--- config.mk ---
export PLATFORM = ihp-sg13g2
export DESIGN_NAME = s4ga_frame
export DESIGN_NICKNAME = d
export VERILOG_FILES = /design/src/rtl/s4ga_frame.sv
export SDC_FILE = /design/constraint.sdc
export NUM_CORES = 1
export LEC_CHECK = 0
export BUFFER_PORTS_ARGS = -buffer_cell sg13g2_buf_2
export CAP_MARGIN = 20
export CORE_ASPECT_RATIO = 1.75
export CORE_MARGIN = 17
export CORE_UTILIZATION = 55
export CTS_BUF_LIST = sg13g2_buf_2
export DETAILED_ROUTE_END_ITERATION = 6
export PLACE_DENSITY = 0.78
export SYNTH_ARGS = -nofsm -noshare
export SYNTH_HDL_FRONTEND = slang
export SYNTH_SLANG_ARGS = --single-unit
--- constraint.sdc ---
create_clock -name clk -period 3.5 [get_ports clk]
set_input_delay 0.525 -clock clk [delete_from_list [all_inputs] [get_ports clk]]
set_output_delay 0.525 -clock clk [all_outputs]
set_load 0.01 [all_outputs]
--- src/rtl/s4ga_frame.sv ---
// s4ga_frame: streamed-LUT fabric core. It accepts one configuration segment per
// valid cycle and evaluates N K-input LUTs in stream order. Each LUT writes either
// immediately or at the frame boundary. External inputs are snapshotted once per
// frame, so they stay constant while a frame is being evaluated.
module s4ga_frame #(
    parameter int N    = 16,
    parameter int K    = 4,
    parameter int SI_W = 4,
    parameter int I    = 4,
    parameter int O    = 8
) (
    input  logic                      clk,
    input  logic                      rst,
    input  logic [SI_W-1:0]           si,
    input  logic                      si_valid,
    input  logic [(I > 0 ? I : 1)-1:0] ext_in,
    output logic [O-1:0]              out,
    output logic                      frame_done,
    output logic [$clog2(N)-1:0]      lut_n
);

    localparam int IDX_W     = $clog2(N + I);
    localparam int IDX_SEGS  = (IDX_W + SI_W - 1) / SI_W;
    localparam int MASK_BITS = 1 << K;
    localparam int MASK_SEGS = (MASK_BITS + SI_W - 1) / SI_W;
    localparam int ACC_W     = IDX_SEGS * SI_W;
    localparam int MASK_W    = MASK_SEGS * SI_W;
    localparam int EXT_W     = (I > 0) ? I : 1;
    localparam int MAX_SEGS  = (IDX_SEGS > MASK_SEGS) ? IDX_SEGS : MASK_SEGS;
    localparam int SC_W      = $clog2(MAX_SEGS + 1);
    localparam int KC_W      = $clog2(K + 1);
    localparam int LN_W      = $clog2(N);

    typedef enum logic [1:0] {S_IDX, S_MASK, S_MODE} state_t;

    state_t            state, state_nx;
    logic [KC_W-1:0]   k_cnt, k_nx;
    logic [SC_W-1:0]   seg_cnt, seg_nx;
    logic              idx_last;

    logic [N-1:0]      val, pend, pend_v;
    logic [EXT_W-1:0]  ext_snap;
    logic [ACC_W-1:0]  acc, acc_nx;
    logic [MASK_W-1:0] mask_sr;
    logic [K-1:0]      in_reg;
    logic [IDX_W-1:0]  idx_field;
    logic              res;
    logic [MASK_BITS-1:0] mask_bits;
    logic              lut_r;
    logic              last_lut;

    assign out = val[O-1:0];

    // Record sequencer: state and counters advance only on accepted segments
    always_ff @(posedge clk) begin
        if (rst) begin
            state   <= S_IDX;
            k_cnt   <= '0;
            seg_cnt <= '0;
        end else if (si_valid) begin
            state   <= state_nx;
            k_cnt   <= k_nx;
            seg_cnt <= seg_nx;
        end
    end

    // Next position within the per-LUT record, assuming this cycle's segment is accepted
    always_comb begin
        state_nx = state;
        k_nx     = k_cnt;
        seg_nx   = seg_cnt;
        idx_last = 1'b0;
        case (state)
            S_IDX: begin
                if (seg_cnt == SC_W'(IDX_SEGS - 1)) begin
                    idx_last = 1'b1;
                    seg_nx   = '0;
                    if (k_cnt == KC_W'(K - 1)) begin
                        k_nx     = '0;
                        state_nx = S_MASK;
                    end else begin
                        k_nx = k_cnt + 1'b1;
                    end
                end else begin
                    seg_nx = seg_cnt + 1'b1;
                end
            end
            S_MASK: begin
                if (seg_cnt == SC_W'(MASK_SEGS - 1)) begin
                    seg_nx   = '0;
                    state_nx = S_MODE;
                end else begin
                    seg_nx = seg_cnt + 1'b1;
                end
            end
            S_MODE:  state_nx = S_IDX;
            default: state_nx = S_IDX;
        endcase
    end

    // Index resolve: LUT value, snapped external input, or 0 when out of range
    always_comb begin
        acc_nx    = ACC_W'({acc, si});
        idx_field = acc_nx[IDX_W-1:0];
        res       = 1'b0;
        for (int i = 0; i < N; i++)
            if (32'(idx_field) == i) res = val[i];
        for (int i = 0; i < I; i++)
            if (32'(idx_field) == N + i) res = ext_snap[i];
        mask_bits = mask_sr[MASK_BITS-1:0];
        lut_r     = mask_bits[in_reg];
        last_lut  = (lut_n == LN_W'(N - 1));
    end

    // Field capture, LUT evaluation, pending commits and frame boundary handling
    always_ff @(posedge clk) begin
        if (rst) begin
            val        <= '0;
            pend       <= '0;
            pend_v     <= '0;
            ext_snap   <= ext_in;
            lut_n      <= '0;
            frame_done <= 1'b0;
            acc        <= '0;
            mask_sr    <= '0;
            in_reg     <= '0;
        end else begin
            frame_done <= 1'b0;
            if (si_valid) begin
                case (state)
                    S_IDX: begin
                        acc <= acc_nx;
                        if (idx_last)
                            for (int j = 0; j < K; j++)
                                if (k_cnt == KC_W'(j)) in_reg[j] <= res;
                    end
                    S_MASK: mask_sr <= MASK_W'({mask_sr, si});
                    S_MODE: begin
                        if (last_lut) begin
                            // Pending commits first; the last LUT's own write (index N-1) wins
                            for (int i = 0; i < N; i++)
                                if (pend_v[i]) val[i] <= pend[i];
                            pend_v         <= '0;
                            val[lut_n]     <= lut_r;
                            ext_snap       <= ext_in;
                            frame_done     <= 1'b1;
                            lut_n          <= '0;
                        end else begin
                            if (si[0]) begin
                                pend[lut_n]   <= lut_r;
                                pend_v[lut_n] <= 1'b1;
                            end else begin
                                val[lut_n] <= lut_r;
                            end
                            lut_n <= lut_n + 1'b1;
                        end
                    end
                    default: ;
                endcase
            end
        end
    end

endmodule

* Word-level counts from Yosys, hierarchy flattened
Cells that the tools add are included.
** Operators by class
- Shifts and indexed selects :: 0
- $lt $le $gt $ge :: 3
- Add/sub/neg operators :: 3
- Bitwise operators :: 4
- Div/mod/pow operators :: 0
- Mux-type cells :: 127
- $mul :: 0
- Eq/ne operators :: 31
- Reduce and logical (&&, ||, !) cells :: 24
** Operators with widths (count)
- $mux W1 :: 105
- $mux W16 :: 4
- $bwmux W16 :: 3
- $eq A5 B4 Y1 const B :: 8
- $reduce_and A4 Y1 :: 6
- $eq A5 B3 Y1 const B :: 4
- $eq A5 B5 Y1 const B :: 4
- $mux W4 :: 5
- $or A16 B16 Y16 :: 1
- $reduce_and A3 Y1 :: 4
- $eq A5 B2 Y1 const B :: 2
- $lt A4 B5 Y1 const B :: 2
- $reduce_bool A2 Y1 :: 5
- $eq A3 B2 Y1 const B :: 3
- $mux W3 :: 3
- $reduce_and A2 Y1 :: 4
- $add A3 B1 Y3 const B :: 2
- $eq A3 B1 Y1 const B :: 2
- $mux W2 :: 3
- $ne A2 B2 Y1 const B :: 3
- $pmux W3 S2 :: 1
- $eq A5 B1 Y1 const B :: 1
- $logic_not A5 Y1 :: 1
- $add A4 B1 Y4 const B :: 1
- other kinds (13) :: 15
** Word-level totals
- Memory bits (read-only) :: 0
- Memories kept :: 0
- Word-level logic and storage cells :: 207
- Register bits after elaboration :: 86
- Memory bits (writable) :: 0
- Bits in latches :: 0
- Output and inout port bits :: 13
- Input port bits :: 11

* Depth between registers and ports, before layout
Gate-level depths: netlist of run 1.
- Word-level depth :: 21
- Depth in mapped cells :: 8
- Depth with buffers taken out :: 5

* Least setup slack after synthesis of run 1
OpenSTA, ideal clock, no wires.
- Path kind :: input -> register
- From :: input port si[1]
- To :: register in_reg[0]
- Path buffers :: 1
- Slack :: 2.098 ns
- Library setup time :: 0.129 ns
- Stages :: 6
- Data required time :: 3.371 ns
- Data arrival time :: 1.273 ns
- Cell sequence :: buf_2 -> mux4_1 -> nand2_1 -> a21oi_1 -> nor3_1 -> o21ai_1
** On the way
- Cells in the longest elaborated chain, start to end :: 21
- Elaborated cells on any way between the ends :: 40
- Those cells by class :: eq/ne: 19; mux: 20; reduce/logical: 1
** RTL lines
- start: declaration :: RTL line 14 : input logic [SI_W-1:0] si,
- $logic_not A5 Y1 :: RTL line 107 : if (32'(idx_field) == i) res = val[i];
- $mux W1 (16 in series) :: RTL line 107
- $mux W1 (3 in series) :: RTL line 109 : if (32'(idx_field) == N + i) res = ext_snap[i];
- $mux W1 (*) :: RTL line 109
- end signal: indexed assignment :: RTL line 135 : if (k_cnt == KC_W'(j)) in_reg[j] <= res;
- end: declaration :: RTL line 45 : logic [K-1:0] in_reg;
Every way passes the cells marked *; elsewhere a longest branch is shown, timed or not.
A chain may end at the register's enable or synchronous reset.

* Worst setup path after layout of run 1
- From :: register lut_n[0]
- To :: register ext_snap[3]
** On the way
- Cells in the longest elaborated chain, start to end :: 3
** RTL lines
- start: declaration :: RTL line 19 : output logic [$clog2(N)-1:0] lut_n
- start signal: assignment :: RTL line 155 : lut_n <= lut_n + 1'b1;
- $eq A4 B4 Y1 :: RTL line 112 : last_lut = (lut_n == LN_W'(N - 1));
- $reduce_bool A2 Y1 (no source line)
- $reduce_and A3 Y1 (no source line)
- end signal: assignment :: RTL line 121 : ext_snap <= ext_in;
- end signal: assignment :: RTL line 145 : ext_snap <= ext_in;
- end: declaration :: RTL line 42 : logic [EXT_W-1:0] ext_snap;
Every way passes these cells.

==> flow_summary_export.csv, run 1 <==
group,metric,value,unit
power,ir_drop,1.96,mV
synthesis,synth_top_cell_by_area,"dfrbpq_1",
floorplan,fp.dieH,200,um
clock_network,cts_resized,0,
timing,hold_ws,0.299,ns
timing,fmax,567,MHz
floorplan,die_w,129,um
synthesis,ys_types,33,
placed_design,gp_congestion,0.454,
synthesis,ys_seq_area_share,47.6,%
drt,ant_nets,0,
global_route,grt_pass1_vias,3983,
placed_design,port_buffers,23,
finish,nFillCells,824,
floorplan,io_pins,24,
timing,finClkSkew,0.0177,ns
setup_path,worstSetupPathType,"flip-flop to flip-flop",
drt,firstDrtPassIters,5,
setup_path,cp.arrival,2.00,ns
global_route,globalRouteTotalUtil,8.93,%
drt,wl,15.9,mm
drt,first_iter_violations,386,
run_status,violations,"fanout limit",
drt,wl_metal4,1.22,mm
finish,ff_latch_area,4120,um^2
clock_network,cts_root_buf,"buf_2",
synthesis,synth_top_cell_area_share,47.6,%
power,total_power,1680,uW
timing,rsz0062_at_grt,"no",
timing,hold_violations,0,
synthesis,synth_ff_type,"dfrbpq_1",
power,p_int,1420,uW
global_route,grt_max_degree,17,
setup_path,end_kind,"flip-flop",
drt,drc_errors,0,
synthesis,synth_area_leaders,"dfrbpq_1, a21oi_1, nor2_1, nand2_1, mux4_1",
finish,area_delta_synth_final,9.15,%
clock_network,cts_tree,"built",
placed_design,dp_hpwl,12.6,mm
floorplan,core.rowCount,43,
setup_path,cp-start-kind,"flip-flop",
power,combPwrFrac,3.5,%
run_status,status,"finished with violations",
finish,diodes,0,
timing,timing.final.crit_period,1.77,ns
finish,multi_input_area,3880,um^2
clock_network,cts_setup_buffers,0,
drt,routed-wl-metal3,5.47,mm
placed_design,place_area,9220,um^2
drt,routedWlPerCell,23.5,um
floorplan,core_area,15300,um^2
timing,worst_slew_pin_slew,0.418,ns
synthesis,syn-cell-area,8650,um^2
floorplan,dieArea,25700,um^2
power,power.net_switching,260,uW
timing,drv_fanout,1,
placed_design,place_ws,1.66,ns
finish,drive_gt1_share,6.95,%
clock_network,cts.sinks,84,
power,swShare,15.5,%
clock_network,cts_made_buffers,17,
global_route,antenna_found_initial,0,
synthesis,ys_ff_latch,84,
power,sequentialPowerShare,77.3,%
clock_network,clk_pin_slew,0.07,ns
run,drv_cap,0,
floorplan,initial_core_util,56.5,%
drt,wl_metal2,9.18,mm
synthesis,syn_area_per_cell,15.6,um^2
power,power_frac_clock,19.2,%
synthesis,netlist_instances,555,
synthesis,yosysWarnings,1,
timing,relSlewSlack,83.3,%
power,p_leak,0.392,uW
setup_path,cp_max_fo,8,
clock_network,clock_latency,0.35,ns
timing,fin_crit_sh,50.4,%
timing,setup_slack,1.73,ns
clock_network,hold_buffers,0,
power,powerDensity,178,nW/um^2
worst_hold_path,hp-class,"flip-flop to flip-flop",
finish,fin_area,9440,um^2
finish,layout_common_cells,"dfrbpq_1, tiehi, nor2_1, a21oi_1, nand2_1",
global_route,grt_pass1_wl,25.5,mm
timing,fin_setup_tns,0,ns
global_route,gr-total-overflow,0,
floorplan,taps,0,
clock_network,htreeDepth,4,
timing,setup_viol,0,
setup_path,cp.required,3.73,ns
drt,via_count,4267,
finish,nets,677,
clock_network,cts_buffer_depth,2,
drt,avgViaCountPerCell,6.31,
timing,maxSlewViolCount,0,
==> final timing paths <==
path | slack [ns] | to | cells after the start | start
setup / recovery | 1.73 | ext_snap[3]$_DFFE_PP_ | 5 | lut_n[0]$_SDFFE_PP0P_
hold / removal | 0.30 | pend[1]$_SDFFE_PP0P_ | 2 | pend[1]$_SDFFE_PP0P_
setup reg to reg | 1.73 | ext_snap[3]$_DFFE_PP_ | 5 | lut_n[0]$_SDFFE_PP0P_
hold reg to reg | 0.30 | pend[1]$_SDFFE_PP0P_ | 2 | pend[1]$_SDFFE_PP0P_
==> synth_stat cells (2+ instances only) <==
cell type / instances
dfrbpq_1: 84
nor2_1: 68
a21oi_1: 62
nand2_1: 55
nand3_1: 29
nor3_1: 27
inv_1: 26
o21ai_1: 25
buf_1: 24
nor2b_1: 21
buf_2: 19
nand4_1: 16
mux2_1: 13
a22oi_1: 10
nand2b_1: 10
nor4_1: 9
and2_1: 7
mux4_1: 7
xnor2_1: 7
or2_1: 6
buf_8: 5
nand3b_1: 4
nor3_2: 4
a221oi_1: 3
buf_4: 3
a21o_1: 2
and4_1: 2
or3_1: 2
==> power by group through the flow <==
stage | clock, uW | combinational (uW) | sequential, uW
floorplan | 0 | 45.3 | 1320
global placement | 0 | 55.8 | 1320
detailed placement | 0 | 57.1 | 1320
CTS | 329 | 57.3 | 1300
global route | 365 | 66.0 | 1290
finish | 322 | 58.9 | 1300
==> worst max-delay path, cell delays in order (launching register included) <==
cell	delay (ns)
dfrbpq_1	0.23
buf_1	0.17
nand4_1	0.39
o21ai_1	0.40
buf_1	0.26
mux2_1	0.20
==> layer usage <==
layer   track usage [%]  part of all wire [%]  up-vias
Metal1                -                     -     2119
Metal2             25.9                    58     1931
Metal3             11.1                    34      213
Metal4            0.304                   7.7        4
Metal5                0                 0.088        -
==> cell families (layout without fill, tap and decap cells) <==
family | after synthesis | count (layout) | share of synthesized area [%]
buffers and inverters | 77 | 115 | 7.51
other | 1 | 84 | 0.0839
XOR/XNOR | 7 | 7 | 1.18
multiplexers | 20 | 20 | 5.81
AND/OR/NAND/NOR | 263 | 263 | 26.5
flip-flops | 84 | 84 | 47.6
AO/OA/AOI/OAI | 103 | 103 | 11.3
==> area by class of cell <==
type                       instances  area share, %
clock buffer                      17           1.63
clock inverter                    12          0.692
inverter                          26           1.50
multi-input combinational        393           41.1
sequential                        84           43.6
tie                               84           6.46
timing repair buffer              60           5.06
==> stage by stage <==
stage               utilization, %  std cells
floorplan                        -        638
global placement              60.3        647
detailed placement            60.3        647
CTS                           61.7        676
global route                  61.7        676
finish                        61.7        676
Power figures use the tool's default switching activity.
==> run 2, diff against run 1 <==
- PLACE_DENSITY: 0.78 -> 0.81
- clock period: 3.5 -> 1.5 ns (I/O delays scaled with it)
==> run 2 against run 1 <==
Compared with the run above: the run still ends with fanout limit unresolved; utilization rose by 0.96 points; largest power group unchanged; critical endpoint is now val[10]$_SDFFE_PP0P_; sequential share of layout area decreased by 0.65 points; first-iteration DRC count up 18%; count of clock-buffer cells in the layout did not move.
==> flow_summary_export.csv, run 2 (synthesized netlist as in run 1, its figures left out) <==
group,metric,value,unit
clock_network,clock_latency,0.36,ns
setup_path,critPathSlowestCell,"dfrbpq_2",
floorplan,core.rowCount,43,
worst_hold_path,hp-class,"input port to flip-flop",
drt,firstDrtPassIters,5,
run_status,violations,"fanout limit",
timing,setup_viol,0,
drt,ant_nets,0,
timing,fin_setup_tns,0,ns
setup_path,slowest_delay,0.24,ns
drt,wl_metal4,1.56,mm
floorplan,fp.dieH,200,um
setup_path,crit_chain,"mux4_1 -> mux2_1 -> mux2_1 -> buf_1 -> buf_1 -> nand3_1 -> a21oi_1",
timing,hold_violations,0,
clock_network,htreeDepth,4,
setup_path,crit_buf_inv,2,
setup_path,reg2reg_to,"val[10]$_SDFFE_PP0P_",
drt,first_iter_violations,457,
finish,drive_gt1_share,8.12,%
drt,wl,16.8,mm
setup_path,critPathTopFamily,"multiplexers",
clock_network,cts_made_buffers,17,
finish,layout_common_cells,"tiehi, dfrbpq_1, nor2_1, a21oi_1, nand2_1",
clock_network,cts_buffer_depth,2,
timing,setup_slack,0.120,ns
global_route,grt_pass1_vias,4079,
finish,final_common_cell,"tiehi",
drt,routed-wl-metal3,5.61,mm
timing,maxSlewViolCount,0,
placed_design,dp_hpwl,13.2,mm
floorplan,die_w,129,um
floorplan,taps,0,
placed_design,port_buffers,23,
drt,dr.max_layer_used,"Metal5",
drt,wl_metal2,9.57,mm
setup_path,cp_max_fo,8,
clock_network,cts_setup_buffers,0,
drt,avgViaCountPerCell,6.30,
floorplan,io_pins,24,
drt,via_count,4349,
setup_path,cp-start-kind,"flip-flop",
setup_path,end_kind,"flip-flop",
floorplan,dieArea,25700,um^2
drt,routedWlPerCell,24.3,um
clock_network,clk_pin_slew,0.07,ns
timing,finClkSkew,0.0160,ns
clock_network,cts_tree,"built",
timing,relSlewSlack,88.5,%
setup_path,reg2regPathDepth,7,
power,total_power,3930,uW
clock_network,cts_root_buf,"buf_2",
placed_design,place_ws,0.107,ns
timing,fin_crit_sh,92.0,%
power,p_leak,0.386,uW
setup_path,cp.required,1.73,ns
power,ir_drop,4.59,mV
timing,timing.final.crit_period,1.38,ns
setup_path,cp.arrival,1.61,ns
setup_path,r2r_start,"in_reg[0]$_SDFFE_PP0P_",
setup_path,worstSetupPathType,"flip-flop to flip-flop",
drt,drc_errors,0,
global_route,globalRouteTotalUtil,9.37,%
global_route,antenna_found_initial,0,
run,drv_cap,0,
finish,nets,691,
floorplan,core_area,15300,um^2
timing,worst_slew_pin_slew,0.288,ns
worst_hold_path,hold_end,"k_cnt[1]$_SDFFE_PP0P_",
setup_path,reg2reg_slack,0.12,ns
power,powerDensity,410,nW/um^2
global_route,grt_max_degree,17,
worst_hold_path,holdPathStages,2,
timing,drv_fanout,1,
worst_hold_path,hold_path_startpoint,"rst",
clock_network,cts.sinks,84,
timing,fmax,725,MHz
finish,area_delta_synth_final,10.8,%
global_route,gr-total-overflow,0,
global_route,grt_pass1_wl,26.5,mm
timing,rsz0062_at_grt,"no",
floorplan,initial_core_util,56.5,%
placed_design,gp_congestion,0.474,
run_status,status,"finished with violations",
finish,diodes,0,
-- run 2: area by class of cell --
cell class | count | area, um^2
Fill cell | 815 | 5710
Sequential cell | 84 | 4120
Multi-Input combinational cell | 393 | 3880
Timing Repair Buffer | 74 | 622
Tie cell | 84 | 610
Clock buffer | 17 | 154
Inverter | 26 | 142
Clock inverter | 12 | 65.3
-- run 2: layer usage --
metal / vias up / GRT usage, %
Metal5: - / 0
Metal4: 7 / 0.715
Metal3: 239 / 11.3
Metal2: 1957 / 27.2
Metal1: 2146 / -
-- run 2: how the worst max path moves through the flow --
stage | cells past startpoint | to | slack, ns | start
after floorplan | 8 | val[7]$_SDFFE_PP0P_ | 0.32 | in_reg[0]$_SDFFE_PP0P_
after global placement | 7 | val[5]$_SDFFE_PP0P_ | 0.14 | si_valid
after detailed placement | 7 | val[10]$_SDFFE_PP0P_ | 0.11 | in_reg[0]$_SDFFE_PP0P_
after CTS | 7 | val[10]$_SDFFE_PP0P_ | 0.08 | in_reg[0]$_SDFFE_PP0P_
after global routing | 7 | val[8]$_SDFFE_PP0P_ | 0.05 | in_reg[2]$_SDFFE_PP0P_
final | 7 | val[10]$_SDFFE_PP0P_ | 0.12 | in_reg[0]$_SDFFE_PP0P_
-- run 2: metrics by stage --
stage	hold WS, ns	util [%]	instance area, um^2	instances
finish	0.0610	62.7	9590	690
global route	0.00360	62.7	9590	690
CTS	0.0337	62.6	9570	689
detailed placement	0.282	61.1	9350	660
global placement	0.277	61.1	9350	660
floorplan	0.262	-	9250	638
-- run 2: power breakdown --
| part | internal, uW | switching (uW) | total [uW] |
|---|---|---|---|
| Sequential | 3010 | 10.0 | 3020 |
| Clock | 245 | 512 | 757 |
| Combinational | 50.8 | 94.9 | 146 |
| Total | 3310 | 616 | 3930 |
-- run 2: what timing repair did --
action	in CTS	in global routing
hold buffers	0	1
resized for setup	0	1
endpoints found under the setup margin	0	3
endpoints found under the hold margin	0	1
==> run 3, diff against run 2 <==
- RECOVER_POWER: default -> 100
==> run 3 against run 2 <==
Compared with the run above: the run still ends with fanout limit unresolved; clock power hardly changed; final area down 0.59%; critical path depth unchanged; fmax hardly changed; largest cell class unchanged; largest power group unchanged; highest routed layer unchanged.
==> flow_summary_export.csv, run 3 (synthesized netlist as in run 1, its figures left out) <==
group,metric,value,unit
setup_path,crit_chain,"mux4_1 -> mux2_1 -> mux2_1 -> buf_1 -> buf_1 -> nand3_1 -> a21oi_1",
timing,fmax,725,MHz
clock_network,cts_buffer_depth,2,
setup_path,r2r_start,"in_reg[0]$_SDFFE_PP0P_",
power,ir_drop,4.64,mV
timing,drv_fanout,1,
clock_network,clock_latency,0.36,ns
placed_design,place_area,9350,um^2
setup_path,end_kind,"flip-flop",
floorplan,dieArea,25700,um^2
clock_network,cts_setup_buffers,0,
global_route,grt_pass1_vias,4079,
drt,via_count,4327,
setup_path,cp.arrival,1.61,ns
timing,setup_viol,0,
finish,layout_common_cells,"tiehi, dfrbpq_1, nor2_1, a21oi_1, buf_1",
worst_hold_path,hold_path_startpoint,"rst",
timing,hold_violations,0,
worst_hold_path,hp-class,"input port to flip-flop",
global_route,grt_max_degree,17,
finish,drive_gt1_share,5.65,%
finish,nets,691,
floorplan,fp.dieH,200,um
drt,avgViaCountPerCell,6.27,
finish,fin_area,9530,um^2
run_status,status,"finished with violations",
floorplan,taps,0,
timing,relSlewSlack,89.0,%
setup_path,reg2reg_slack,0.12,ns
floorplan,die_w,129,um
finish,final_common_cell,"tiehi",
drt,firstDrtPassIters,5,
setup_path,reg2reg_to,"val[10]$_SDFFE_PP0P_",
setup_path,slowest_delay,0.24,ns
timing,rsz0062_at_grt,"no",
setup_path,cp.required,1.73,ns
worst_hold_path,holdPathStages,2,
power,p_leak,0.387,uW
run,drv_cap,0,
clock_network,clk_pin_slew,0.07,ns
floorplan,initial_core_util,56.5,%
placed_design,dp_hpwl,13.2,mm
setup_path,cp-start-kind,"flip-flop",
timing,worst_slew_pin_slew,0.276,ns
drt,wl,16.8,mm
clock_network,cts.sinks,84,
setup_path,worstSetupPathType,"flip-flop to flip-flop",
timing,timing.final.crit_period,1.38,ns
worst_hold_path,hold_end,"k_cnt[1]$_SDFFE_PP0P_",
floorplan,core.rowCount,43,
placed_design,place_ws,0.107,ns
setup_path,reg2regPathDepth,7,
finish,diodes,0,
drt,first_iter_violations,443,
global_route,antenna_found_initial,0,
timing,fin_setup_tns,0,ns
timing,maxSlewViolCount,0,
global_route,grt_pass1_wl,26.5,mm
global_route,gr-total-overflow,0,
timing,setup_slack,0.120,ns
clock_network,cts_made_buffers,17,
clock_network,cts_root_buf,"buf_2",
placed_design,port_buffers,23,
run_status,violations,"fanout limit",
timing,fin_crit_sh,92.0,%
floorplan,core_area,15300,um^2
drt,drc_errors,0,
setup_path,critPathSlowestCell,"dfrbpq_2",
clock_network,cts_tree,"built",
global_route,globalRouteTotalUtil,9.37,%
timing,finClkSkew,0.0163,ns
clock_network,htreeDepth,4,
drt,ant_nets,0,
finish,nFillCells,824,
finish,area_delta_synth_final,10.2,%
drt,routedWlPerCell,24.3,um
placed_design,gp_congestion,0.474,
floorplan,io_pins,24,
power,powerDensity,412,nW/um^2
setup_path,cp_max_fo,8,
-- run 3: worst max-delay path by stage --
stage / startpoint / to / depth (start not counted)
6_report: in_reg[0]$_SDFFE_PP0P_ / val[10]$_SDFFE_PP0P_ / 7
5_1_grt: in_reg[2]$_SDFFE_PP0P_ / pend[1]$_SDFFE_PP0P_ / 7
4_1_cts: in_reg[0]$_SDFFE_PP0P_ / val[10]$_SDFFE_PP0P_ / 7
3_5_place_dp: in_reg[0]$_SDFFE_PP0P_ / val[10]$_SDFFE_PP0P_ / 7
3_3_place_gp: si_valid / val[5]$_SDFFE_PP0P_ / 7
2_1_floorplan: in_reg[0]$_SDFFE_PP0P_ / val[7]$_SDFFE_PP0P_ / 8
-- run 3: layout make-up --
| type | count | area (um^2) | area share (%) |
|---|---|---|---|
| clock buffer | 17 | 154 | 1.62 |
| clock inverter | 12 | 65.3 | 0.685 |
| inverter | 26 | 142 | 1.49 |
| multi-input combinational | 393 | 3860 | 40.5 |
| sequential | 84 | 4120 | 43.2 |
| tie | 84 | 610 | 6.40 |
| timing repair buffer | 74 | 581 | 6.09 |
-- run 3: repair_timing --
| item | 4_1_cts | 5_1_grt |
|---|---|---|
| hold endpoints to repair | 0 | 1 |
| hold buffers | 0 | 1 |
| setup endpoints to repair | 0 | 3 |
| gates resized for setup | 0 | 1 |
-- run 3: routing by layer --
metal   up-vias  GRT usage (%)  wire (um)
Metal5        -              0         27
Metal3      246           11.3       5640
Metal4        3          0.715       1630
Metal2     1935           27.2       9460
Metal1     2143              -          -
-- run 3: critical path, delay by kind of cell, from the launching register on --
| family | cells | cell delay, ns |
|---|---|---|
| buffers and inverters | 2 | 0.35 |
| muxes | 3 | 0.47 |
| AOI/OAI and AO/OA | 1 | 0.10 |
| DFF | 1 | 0.24 |
| and+or+nand+nor | 1 | 0.10 |
-- run 3: stage by stage --
stage | hold slack [ns] | power (uW) | utilization [%] | instances
final | 0.0656 | 3930 | 62.3 | 690
after global routing | 0.00368 | 4030 | 62.3 | 690
after CTS | 0.0337 | 3940 | 62.6 | 689
after detailed placement | 0.282 | 3220 | 61.1 | 660
after global placement | 0.277 | 3220 | 61.1 | 660
after floorplan | 0.262 | 3190 | - | 638
-- run 3: power by group --
part           total, uW  internal [uW]  switching, uW
sequential          3020           3010           10.0
clock                757            245            512
combinational        143           48.6           94.3
